### config.mk
export PLATFORM = ihp-sg13g2
export DESIGN_NAME = dsp_p_serializer
export DESIGN_NICKNAME = d
export VERILOG_FILES = /design/src/rtl/dsp_p_serializer.sv
export SDC_FILE = /design/constraint.sdc
export NUM_CORES = 1
export LEC_CHECK = 0
export BUFFER_PORTS_ARGS = -buffer_cell sg13g2_buf_2
export CAP_MARGIN = 5
export CELL_PAD_IN_SITES_DETAIL_PLACEMENT = 0
export CELL_PAD_IN_SITES_GLOBAL_PLACEMENT = 1
export CORE_ASPECT_RATIO = 1.5
export CORE_MARGIN = 24
export CORE_UTILIZATION = 46
export CTS_CLUSTER_DIAMETER = 60
export DETAILED_ROUTE_END_ITERATION = 6
export GPL_TIMING_DRIVEN = 1
export PLACE_DENSITY_LB_ADDON = 0.1
export SLEW_MARGIN = 10
export SYNTH_ARGS = -nofsm -noshare
export SYNTH_HDL_FRONTEND = slang
export SYNTH_SLANG_ARGS = --single-unit
### constraint.sdc
create_clock -name clk -period 1.3 [get_ports clk]
set_clock_uncertainty 0.1 [all_clocks]
set_input_delay 0.13 -clock clk [delete_from_list [all_inputs] [get_ports clk]]
set_output_delay 0.13 -clock clk [all_outputs]
set_load 0.02 [all_outputs]
### src/rtl/dsp_p_serializer.sv
`default_nettype none
// ============================================================================
// Module   : dsp_p_serializer
// Purpose  : Captures a WIDTH-bit P result and unloads it as NW slices of
//            OUT_W bits, LSB slice first, over a valid/ready handshake.
// Revision : 1.0  initial release
// ============================================================================
module dsp_p_serializer #(
  parameter int WIDTH = 48,
  parameter int OUT_W = 16
) (
  input  logic             clk,
  input  logic             rst,
  input  logic             CLK_EN,
  input  logic [WIDTH-1:0] P,
  input  logic             p_valid,
  input  logic             clr_ovr,
  output logic [OUT_W-1:0] dout,
  output logic             dout_valid,
  input  logic             dout_ready,
  output logic             dout_last,
  output logic             busy,
  output logic             overrun
);

  localparam int NW = WIDTH / OUT_W;
  localparam int IW = (NW > 1) ? $clog2(NW) : 1;
  localparam logic [IW-1:0] c_idx_last = IW'(NW - 1);

  generate
    if ((OUT_W < 1) || (WIDTH < OUT_W) || ((WIDTH % OUT_W) != 0)) begin : g_bad_width
      $error("dsp_p_serializer: WIDTH must be a positive multiple of OUT_W");
    end
  endgenerate

  typedef enum logic [0:0] {
    IDLE = 1'b0,
    SEND = 1'b1
  } state_t;

  state_t           r_state;
  state_t           w_state_nxt;
  logic [IW-1:0]    r_idx;
  logic [IW-1:0]    w_idx_nxt;
  logic [WIDTH-1:0] r_hold;
  logic [WIDTH-1:0] w_hold_nxt;
  logic             r_ovr;
  logic             w_ovr_nxt;

  logic             w_busy;
  logic             w_last;
  logic             w_hs;
  logic             w_drop;
  logic [OUT_W-1:0] w_dout;

  assign w_busy = (r_state == SEND);
  assign w_last = w_busy && (r_idx == c_idx_last);
  assign w_hs   = w_busy && dout_ready && CLK_EN;

  always_ff @(posedge clk) begin
    if (rst) begin
      r_state <= IDLE;
      r_idx   <= '0;
      r_hold  <= '0;
      r_ovr   <= 1'b0;
    end else if (CLK_EN) begin
      r_state <= w_state_nxt;
      r_idx   <= w_idx_nxt;
      r_hold  <= w_hold_nxt;
      r_ovr   <= w_ovr_nxt;
    end
  end

  // A new P is only taken when the unit is idle or the final slice is leaving
  // in the same cycle; any other p_valid while sending is a dropped result.
  always_comb begin
    w_state_nxt = r_state;
    w_idx_nxt   = r_idx;
    w_hold_nxt  = r_hold;
    w_drop      = 1'b0;
    unique case (r_state)
      IDLE: begin
        if (p_valid) begin
          w_hold_nxt  = P;
          w_idx_nxt   = '0;
          w_state_nxt = SEND;
        end
      end
      SEND: begin
        if (w_hs && w_last) begin
          w_idx_nxt = '0;
          if (p_valid) begin
            w_hold_nxt = P;
          end else begin
            w_state_nxt = IDLE;
          end
        end else begin
          if (w_hs) begin
            w_idx_nxt = r_idx + IW'(1);
          end
          w_drop = p_valid;
        end
      end
      default: begin
        w_state_nxt = IDLE;
        w_idx_nxt   = '0;
      end
    endcase
  end

  always_comb begin
    w_ovr_nxt = r_ovr;
    if (w_drop) begin
      w_ovr_nxt = 1'b1;
    end else if (clr_ovr) begin
      w_ovr_nxt = 1'b0;
    end
  end

  always_comb begin
    w_dout = '0;
    for (int i = 0; i < NW; i++) begin
      if (r_idx == IW'(i)) begin
        w_dout = r_hold[i*OUT_W +: OUT_W];
      end
    end
  end

  assign dout       = w_dout;
  assign dout_valid = w_busy;
  assign dout_last  = w_last;
  assign busy       = w_busy;
  assign overrun    = r_ovr;

endmodule
`default_nettype wire

Yosys cells after proc, flatten, opt, wreduce, memory -nomap -nowiden
Index checks and enable logic that the tools add are counted.
{"block": "totals", "inputBits": 54, "ff_bits": 52, "elab_cells": 37, "output_inout_bits": 20}
{"block": "classes", "add_sub_neg": 1, "eq_ne": 5, "bitwise_logic": 1, "n_reduce_logical": 9, "mux": 17}
{"cell": "two-way mux 48 bit", "n": 2}
{"cell": "one-hot mux 48 bit (2 select lines)", "n": 1}
{"cell": "two-way mux 16 bit", "n": 3}
{"cell": "two-way mux 1 bit", "n": 6}
{"cell": "two-way mux 2 bit", "n": 3}
{"cell": "logical AND 1 bit", "n": 4}
{"cell": "one-hot mux 2 bit (2 select lines)", "n": 1}
{"cell": "AND reduction 2 bit", "n": 2}
{"cell": "inequality test 3 x 1 -> 1 bit, second input constant", "n": 1}
{"cell": "AND reduction 3 bit", "n": 1}
{"cell": "adder 2 x 1 -> 2 bit, second input constant", "n": 1}
{"cell": "== test 2 x 1 -> 1 bit, second input constant", "n": 1}
{"cell": "== test 2 bit, second input constant", "n": 1}
{"cell": "zero test 2 bit", "n": 1}
{"cell": "inequality test 2 x 1 -> 1 bit, second input constant", "n": 1}
{"cell": "inequality test 2 bit, second input constant", "n": 1}
{"cell": "one-hot mux 1 bit (2 select lines)", "n": 1}
{"cell": "nonzero test 2 bit", "n": 1}
{"cell": "inverter 1 bit", "n": 1}

Depth between registers and ports, before layout
Gate-level depths: netlist of run 1.
{"block": "logic_depth", "ltp_word": 7, "depth_mapped": 6, "mapped_depth_nobuf": 3}

Worst setup path after synthesis of run 1
OpenSTA, ideal clock, no wires.
{"block": "synth_timing", "kind": "flip-flop to output port", "start": "reg r_idx[0]", "end": "out dout[13]", "setup_slack_ns": 0.335, "stages_incl_launch_ff": 6, "t_required_ns": 1.070, "t_arrival_ns": 0.735, "path_cell_list": "dfrbpq_1 -> buf_2 -> buf_2 -> and2_1 -> a21oi_1 -> o21ai_1"}
{"block": "synth_via", "elab_chain_len": 4}
{"item": "from (decl)", "line": "43", "text": "logic [IW-1:0] r_idx;"}
{"item": "from (signal assigned)", "line": "68", "text": "r_idx <= w_idx_nxt;"}
{"item": "zero test 2 bit", "line": "123", "text": "if (r_idx == IW'(i)) begin"}
{"item": "two-way mux 16 bit (2 in a row)", "line": "123"}
{"item": "two-way mux 16 bit *", "line": "123"}
{"item": "to (decl)", "line": "18", "text": "output logic [OUT_W-1:0] dout,"}
Mark *: on every way between the ends. The rest lies on a longest branch, timed or not.

Worst setup path in the final report of run 1
{"block": "layout_timing", "start": "reg r_idx[1]", "end": "out dout[6]"}
The elaborated chain is that of the path after synthesis.

==> metrics, run 1 <==
status completed; WL final 17800 um; Post-DRT Antenna Nets 0; CTS H-tree depth 3; ratio of final minimum period to clock period 0.934; CP Data Arrival Time approximately 980 ps; CTS sink cnt 52; required time of the critical path 1070 ps; initial antenna violation count 0; Max Cap Violations 0; post_cts resized 5; CTS tree done; post-synthesis cell area 7310 um2; CP Launch Type flip-flop; share of layout cells above drive strength 1 0.164; Synth area leaders dfrbpq_1 (35%), or4_1 (19%), nand4_1 (14%); Antenna Cells 0; minimum period implied by the final worst setup slack about 1200 ps; Non-Filler Instances 678; core outline area 15500 um2; routed via count between 4000 and 5000; Highest Clock Rate 823 MHz; Worst Setup EP dout[6]; Yosys top cell by area dfrbpq_1; clk slew on worst S/H paths 30 ps; Pins Over Slew Limit 0; unrepaired setup endpoints after global routing true; max-fanout violation count 0; CTS root buffer buf_8; warnings from Yosys 1; syn avg cell area 14.8 um2; first-pass GRT wire length 27300 um; Total GRT Usage 0.0794; sequential fraction of the synthesis area 0.348; via/cell ratio 6.34; Reg2Reg Depth 5; Syn Inst Count roughly 490; I/O pin count 74; DRC viols 0; count leader, synth nand4_1; hold-fix buffers at CTS 0; cts bufs inserted 9; # rows 40; flip-flop and latch area 2550 um2; R2R Setup Slk around 120 ps; pwr/cell area 429 nW/um2; Final nets 730; Area after DPL 8360 um2; Die H 202 um; Die ar. 30600 um2; dominant synthesized flop cell dfrbpq_1; top cell type's share of synthesized area 0.348; Clock Latency Late Sink 180 ps; buffers added on ports 73; largest net degree at the start of global routing 9; final setup fails 0; #FFs+latches synth 52; Iteration-0 DRC Markers 241; routability congestion estimate from global placement 0.494; Avg WL per Cell ~26 um; Slew HR 0.930; Hold Path Class in2reg; Initial DRT Pass Iterations 4; LEAKAGE between 400 and 500 nW; peak supply drop 5.64 mV; Hold Vio Cnt, Final 0; Area Growth Syn to Fin 18.2%; reg-to-reg startpoint r_idx[0]$_SDFFE_PP0P_; # Post-CTS Setup Buffers 0; Crit Path Class reg2out; CTS Buffer Depth 2; Overflow after GRT 0; Post-DP HPWL 14700 um; placed insts 665; r2r endpoint r_hold[35]$_SDFFE_PP0P_; Die Wd roughly 150 um; well-tap cell count 0; Util after Layout 0.556; crit end category output pin; crit-path max FO 8; Final Instance Area 8640 um2; crit path launch r_idx[1]$_SDFFE_PP0P_; Initial Util 0.471; top cells by count, synth nand4_1 (97), or4_1 (96), dfrbpq_1 (52); library cells used by synthesis 23; Multi-input gate area 3620 um2; worst slew pin tran 176 ps; Fillers approximately 960; vias in the first global route between 4000 and 5000
-- layout by cell type (no fill, tap or decap), drive strengths merged --
cell type	n
buf	197
nand4	97
or4	96
inv	54
tiehi	52
dfrbpq	52
nand3	48
nand2	20
a21oi	19
and2	17
o21ai	17
nand2b	2
nor4	2
a21o	2
nor2b	1
nand3b	1
mux2	1
-- layer usage --
metal | part of all wire | wire [um] | vias to the layer above | GRT usage
Metal1 | - | - | 2220 | -
Metal2 | 0.53 | 9410 | 1923 | 0.205
Metal3 | 0.42 | 7390 | 155 | 0.117
Metal4 | 0.054 | 958 | 0 | 0.00393
Metal5 | 0 | 0 | - | 0
-- critical path, cell delays in order (launching register included) --
cell      delay [ps]
dfrbpq_1         210
nor2b_2          180
buf_8            120
nand2_1           70
o21ai_1           70
buf_2            140
-- sequential cells by signal, indices dropped and copies added (netlist names) --
signal   count
busy         1
overrun      1
r_idx        2
r_hold      48
-- per-stage QoR --
stage                     total power [W]  setup TNS [ps]  setup slack [ps]  hold slack [ps]
after floorplan                   0.00260               0               335              151
after global placement            0.00278               0               101              183
after detailed placement          0.00279               0               118              186
after CTS                         0.00374               0              38.7             59.6
after global routing              0.00385           -10.4             -10.4             56.6
final                             0.00371               0              85.4             76.5
-- layout make-up --
class                   instances  share of cell area
flip-flops and latches         52               0.295
clock inverters                 4             0.00252
clock buffers                   9              0.0246
inverters                      50              0.0319
multi-input cells             323               0.419
tie cells                      52              0.0437
repair buffers                188               0.183
-- where the power goes --
group,switching [W],internal (W)
registers,0.0000535,0.00228
clock network,0.000420,0.000519
logic,0.000261,0.000173
-- worst min-delay path by stage --
stage	cells past startpoint	start	endpoint
2_1_floorplan	2	CLK_EN	overrun$_SDFFE_PP0P_
3_3_place_gp	2	overrun$_SDFFE_PP0P_	overrun$_SDFFE_PP0P_
3_5_place_dp	2	overrun$_SDFFE_PP0P_	overrun$_SDFFE_PP0P_
4_1_cts	4	clr_ovr	overrun$_SDFFE_PP0P_
5_1_grt	4	clr_ovr	overrun$_SDFFE_PP0P_
6_report	4	clr_ovr	overrun$_SDFFE_PP0P_
-- cell families after synthesis --
group / share of synthesized area
simple gates: 0.444
other cells: 0.000993
buf+inv: 0.156
mux: 0.00248
flops: 0.348
compound gates: 0.0481
No activity file was read; power rests on OpenSTA's default activity.
==> inputs of run 2 (changes only) <==
- SETUP_SLACK_MARGIN: default -> 0.15
==> metrics, run 2 (synthesis gave the netlist of run 1 again) <==
first-pass GRT wire length 27400 um (was 27300 um); WL final 18300 um (was 17800 um); Antenna Cells 0 (unchanged); CTS sink cnt 52 (unchanged); crit end category output pin (unchanged); Reg with most FFs r_hold (unchanged); CP Launch Type flip-flop (unchanged); Max Cap Violations 0 (unchanged); vias in the first global route 4184 (was 4163); CTS root buffer buf_8 (unchanged); largest net degree at the start of global routing 9 (unchanged); Initial Util 0.471 (unchanged); DRC viols 0 (unchanged); top flop regs r_hold: 48 flops, r_idx: 2 flops (unchanged); Area Growth Syn to Fin 26.1% (was 18.2%); Die H 202 um (unchanged); Final Instance Area 9220 um2 (was 8640 um2); Die Wd 151 um (unchanged); Hold Vio Cnt, Final 0 (unchanged); CTS tree done (unchanged); share of layout cells above drive strength 1 0.218 (was 0.164); Total GRT Usage 0.0798 (was 0.0794); max reg flops 48 (unchanged); # rows 40 (unchanged); initial antenna violation count 0 (unchanged); Util after Layout 0.594 (was 0.556); clk slew on worst S/H paths 30 ps (about the same); final setup fails 0 (unchanged); placed insts 665 (unchanged); pwr/cell area 404 nW/um2 (was 429 nW/um2); commonest non-fill, non-tap cell in the layout nand4_1 (unchanged); via/cell ratio 6.28 (was 6.34); routability congestion estimate from global placement 0.494 (unchanged); hold-fix buffers at CTS 0 (unchanged); most frequent cells in the layout nand4_1 (97), or4_1 (96), buf_2 (91) (was nand4_1 (97), or4_1 (96), buf_2 (93)); Final nets 741 (was 730); cts bufs inserted 9 (unchanged); I/O pin count 74 (unchanged); setup TNS 0 ps (unchanged); minimum period implied by the final worst setup slack 1200 ps (was 1210 ps); required time of the critical path 1070 ps (about the same); Hold Path Class in2reg (unchanged); Initial DRT Pass Iterations 5 (was 4); worst slew pin tran 180 ps (was 176 ps); status completed (unchanged); ratio of final minimum period to clock period 0.921 (was 0.934); DR WL Metal4 1080 um (was 958 um); Fillers 915 (was 962); buffers added on ports 73 (unchanged); well-tap cell count 0 (unchanged); Non-Filler Instances 689 (was 678); routed via count 4327 (was 4298); Highest Clock Rate 835 MHz (was 823 MHz); dpl ws 118 ps (unchanged); CP Data Arrival Time 970 ps (was 980 ps); Avg WL per Cell 26.6 um (was 26.2 um); Area after DPL 8360 um2 (unchanged); Iteration-0 DRC Markers 313 (was 241); Overflow after GRT 0 (unchanged); Crit Path Class reg2out (unchanged); Pins Over Slew Limit 0 (unchanged); setup ws final 103 ps (was 85.4 ps); crit-path max FO 8 (unchanged); CTS H-tree depth 3 (unchanged); core outline area 15500 um2 (unchanged); Clock Latency Late Sink 180 ps (about the same); unrepaired setup endpoints after global routing true (unchanged); max-fanout violation count 0 (unchanged); CTS Buffer Depth 2 (unchanged); LEAKAGE 435 nW (was 457 nW); Slew HR 0.928 (was 0.930); Post-DRT Antenna Nets 0 (unchanged); Post-DP HPWL 14700 um (unchanged); peak supply drop 5.48 mV (was 5.64 mV); Metal3 routed WL 7520 um (was 7390 um); Die ar. 30600 um2 (unchanged); wire length on Metal2 9700 um (was 9410 um)
-- run 2: cell count changes in the layout (fill, tap and decap cells not counted), moves of 7 or more --
cell / before / now
a21oi_1: 19 / 11
a21oi_2: 0 / 8
buf_1: 91 / 81
buf_8: 11 / 26
nand2_1: 19 / 12
nand2_2: 1 / 8
-- run 2: worst paths after layout --
path	slack, ps	to	from	cells after the start
setup / recovery	100	dout[6]	r_idx[0]$_SDFFE_PP0P_	5
hold / removal	80	overrun$_SDFFE_PP0P_	clr_ovr	4
setup reg to reg	150	r_hold[3]$_SDFFE_PP0P_	r_idx[0]$_SDFFE_PP0P_	6
hold reg to reg	200	overrun$_SDFFE_PP0P_	overrun$_SDFFE_PP0P_	2
-- run 2: layout make-up --
type                            instances  area, um2  area share
Clock inverter                          4       21.8     0.00236
Multi-Input combinational cell        323       3690       0.401
Inverter                               50        279      0.0303
Sequential cell                        52       2550       0.277
Timing Repair Buffer                  199       2080       0.226
Clock buffer                            9        212      0.0230
Tie cell                               52        377      0.0409
-- run 2: metrics by stage --
step / power, W / hold WS, ps
floorplan: 0.00260 / 151
global placement: 0.00278 / 183
detailed placement: 0.00279 / 186
CTS: 0.00375 / 59.5
global route: 0.00387 / 62.9
finish: 0.00373 / 77.4
-- run 2: power breakdown --
group          internal (W)  switching [W]  total, W
clock network      0.000520       0.000419  0.000939
logic              0.000185       0.000266  0.000451
registers           0.00228      0.0000580   0.00234
-- run 2: layer usage --
layer	track usage	vias to the layer above	part of all wire
Metal2	0.205	1932	0.53
Metal1	-	2243	-
Metal3	0.118	147	0.41
Metal4	0.00379	5	0.059
Metal5	0	-	0.0019
-- run 2: worst max-delay path: stages, from the launching register on --
cell,delay (ps)
dfrbpq_2,250
buf_8,110
and2_1,110
a21oi_1,40
o21ai_1,130
buf_2,140
-- run 2: timing repair --
action	4_1_cts	5_1_grt
setup endpoints to repair	45	65
pin swaps	4	33
setup buffers	1	10
gates cloned	0	0
resized for setup	37	54
==> inputs of run 3 (changes only) <==
- CTS_CLUSTER_DIAMETER: 60 -> 40
- REMOVE_ABC_BUFFERS: default -> 1
==> metrics, run 3 (synthesis gave the netlist of run 1 again) <==
status completed (unchanged); Crit Path Class reg2out (unchanged); hold-fix buffers at CTS 0 (unchanged); well-tap cell count 0 (unchanged); routed via count 4231 (was 4327); unrepaired setup endpoints after global routing true (unchanged); minimum period implied by the final worst setup slack 1220 ps (was 1200 ps); WL final 16700 um (was 18300 um); core outline area 15500 um2 (unchanged); Overflow after GRT 0 (unchanged); clock power share 0.252 (about the same); flip-flop and latch area 2550 um2 (about the same); crit end category output pin (unchanged); net switching power 0.000725 W (was 0.000743 W); Avg WL per Cell 24.2 um (was 26.6 um); Highest Clock Rate 819 MHz (was 835 MHz); Worst Hold Launch p_valid (was clr_ovr); pwr/cell area 401 nW/um2 (was 404 nW/um2); share of layout cells above drive strength 1 0.199 (was 0.218); CTS H-tree depth 3 (unchanged); initial antenna violation count 0 (unchanged); Die Wd 151 um (unchanged); Iteration-0 DRC Markers 244 (was 313); first-pass GRT wire length 26200 um (was 27400 um); Die ar. 30600 um2 (unchanged); top flop regs r_hold: 48 flops, r_idx: 2 flops (unchanged); Reg2Reg Depth 5 (was 6); routability congestion estimate from global placement 0.482 (was 0.494); CP Data Arrival Time 990 ps (was 970 ps); Post-DRT Antenna Nets 0 (unchanged); Multi-input gate area 3670 um2 (was 3690 um2); placed insts 667 (was 665); Sw Share 0.195 (was 0.199); required time of the critical path 1070 ps (about the same); max reg flops 48 (unchanged); Pins Over Slew Limit 0 (unchanged); Reg with most FFs r_hold (unchanged); Post-DP HPWL 12900 um (was 14700 um); Total GRT Usage 0.0736 (was 0.0798); Max Cap Violations 0 (unchanged); final setup fails 0 (unchanged); crit-path max FO 6 (was 8); cts bufs inserted 9 (unchanged); Pwr Total 0.00371 W (was 0.00373 W); peak supply drop 6.90 mV (was 5.48 mV); buffers added on ports 73 (unchanged); Clock Latency Late Sink 180 ps (about the same); CTS Buffer Depth 2 (unchanged); WHS Endpoint overrun$_SDFFE_PP0P_ (unchanged); commonest non-fill, non-tap cell in the layout nand4_1 (unchanged); logic gate share of total power 0.121 (about the same); Antenna Cells 0 (unchanged); Fillers 919 (was 915); Hold Path Class in2reg (unchanged); dpl ws 48.6 ps (was 118 ps); CP Launch Type flip-flop (unchanged); max-fanout violation count 0 (unchanged); # rows 40 (unchanged); Initial DRT Pass Iterations 5 (unchanged); largest net degree at the start of global routing 9 (unchanged); final hold slack 68.8 ps (was 77.4 ps); clk slew on worst S/H paths 30 ps (about the same); Final nets 742 (was 741); LEAKAGE 433 nW (was 435 nW); Die H 202 um (unchanged); ratio of final minimum period to clock period 0.939 (was 0.921); CTS root buffer buf_8 (unchanged); r2r endpoint r_hold[46]$_SDFFE_PP0P_ (was r_hold[3]$_SDFFE_PP0P_); Non-Filler Instances 690 (was 689); CTS tree done (unchanged); Initial Util 0.471 (unchanged); vias in the first global route 4165 (was 4184); reg-to-reg startpoint r_idx[0]$_SDFFE_PP0P_ (unchanged); Area Growth Syn to Fin 26.6% (was 26.1%); CTS sink cnt 52 (unchanged); Slew HR 0.909 (was 0.928); setup ws final 78.8 ps (was 103 ps); hold depth 3 (was 4); most frequent cells in the layout nand4_1 (97), or4_1 (96), buf_1 (88) (was nand4_1 (97), or4_1 (96), buf_2 (91)); worst slew pin tran 227 ps (was 180 ps); Hold Vio Cnt, Final 0 (unchanged); internal power 0.00299 W (about the same); sequential power share 0.627 (about the same); DRC viols 0 (unchanged); I/O pin count 74 (unchanged); R2R Setup Slk 90 ps (was 150 ps); via/cell ratio 6.13 (was 6.28)
run 3: changes by cell type in the layout (fill, tap and decap cells not counted), moves of 2 or more:
cell and change:
a21oi_1 +4, a21oi_2 -4, buf_1 +7, buf_16 +3, buf_2 -5, buf_4 -2, buf_8 -2, nand2_1 +2
nand2_2 -2
run 3: through the flow:
stage	instance area, um2	utilization	setup TNS, ps
2_1_floorplan	6820	-	-73620
3_5_place_dp	8380	0.539	0
6_report	9260	0.596	0
3_3_place_gp	8380	0.539	0
5_1_grt	9260	0.596	0
4_1_cts	8790	0.566	0
run 3: area by class of cell:
| class | count | area share |
|---|---|---|
| inverters | 50 | 0.0302 |
| clock inverters | 4 | 0.00235 |
| multi-input cells | 323 | 0.396 |
| flip-flops and latches | 52 | 0.276 |
| repair buffers | 200 | 0.232 |
| tie cells | 52 | 0.0408 |
| clock buffers | 9 | 0.0229 |
run 3: worst max-delay path by stage:
stage / start / endpoint / slack (ps)
floorplan: r_idx[1]$_SDFFE_PP0P_ / r_hold[0]$_SDFFE_PP0P_ / -1470
global placement: r_idx[0]$_SDFFE_PP0P_ / r_hold[31]$_SDFFE_PP0P_ / 90
detailed placement: r_idx[0]$_SDFFE_PP0P_ / r_hold[39]$_SDFFE_PP0P_ / 50
CTS: r_idx[0]$_SDFFE_PP0P_ / dout[14] / 90
global route: r_idx[0]$_SDFFE_PP0P_ / dout[14] / 10
finish: r_idx[0]$_SDFFE_PP0P_ / dout[14] / 80
run 3: power by group through the flow:
stage	logic, W	clock network, W	registers, W
3_3_place_gp	0.000422	0	0.00234
2_1_floorplan	0.000180	0	0.00235
4_1_cts	0.000439	0.000960	0.00233
3_5_place_dp	0.000430	0	0.00235
6_report	0.000448	0.000935	0.00233
5_1_grt	0.000503	0.00102	0.00233
run 3: per-layer routing:
layer | global-route usage | vias to the layer above | wire length (um)
Metal2 | 0.186 | 1833 | 8780
Metal1 | - | 2253 | -
Metal3 | 0.114 | 145 | 7220
Metal5 | 0 | - | 0
Metal4 | 0.00117 | 0 | 684
run 3: what timing repair did:
action,4_1_cts,5_1_grt
cloned,0,0
hold endpoints to repair,0,0
gates resized for setup,31,51
setup buffers,4,6
pin swaps,0,32
setup endpoints to repair,50,61
run 3: critical path, stage by stage, from the launching register on:
cell      delay [ps]
dfrbpq_2         240
buf_8            100
buf_16            70
and2_1            80
a21oi_1           30
o21ai_1          140
buf_2            150
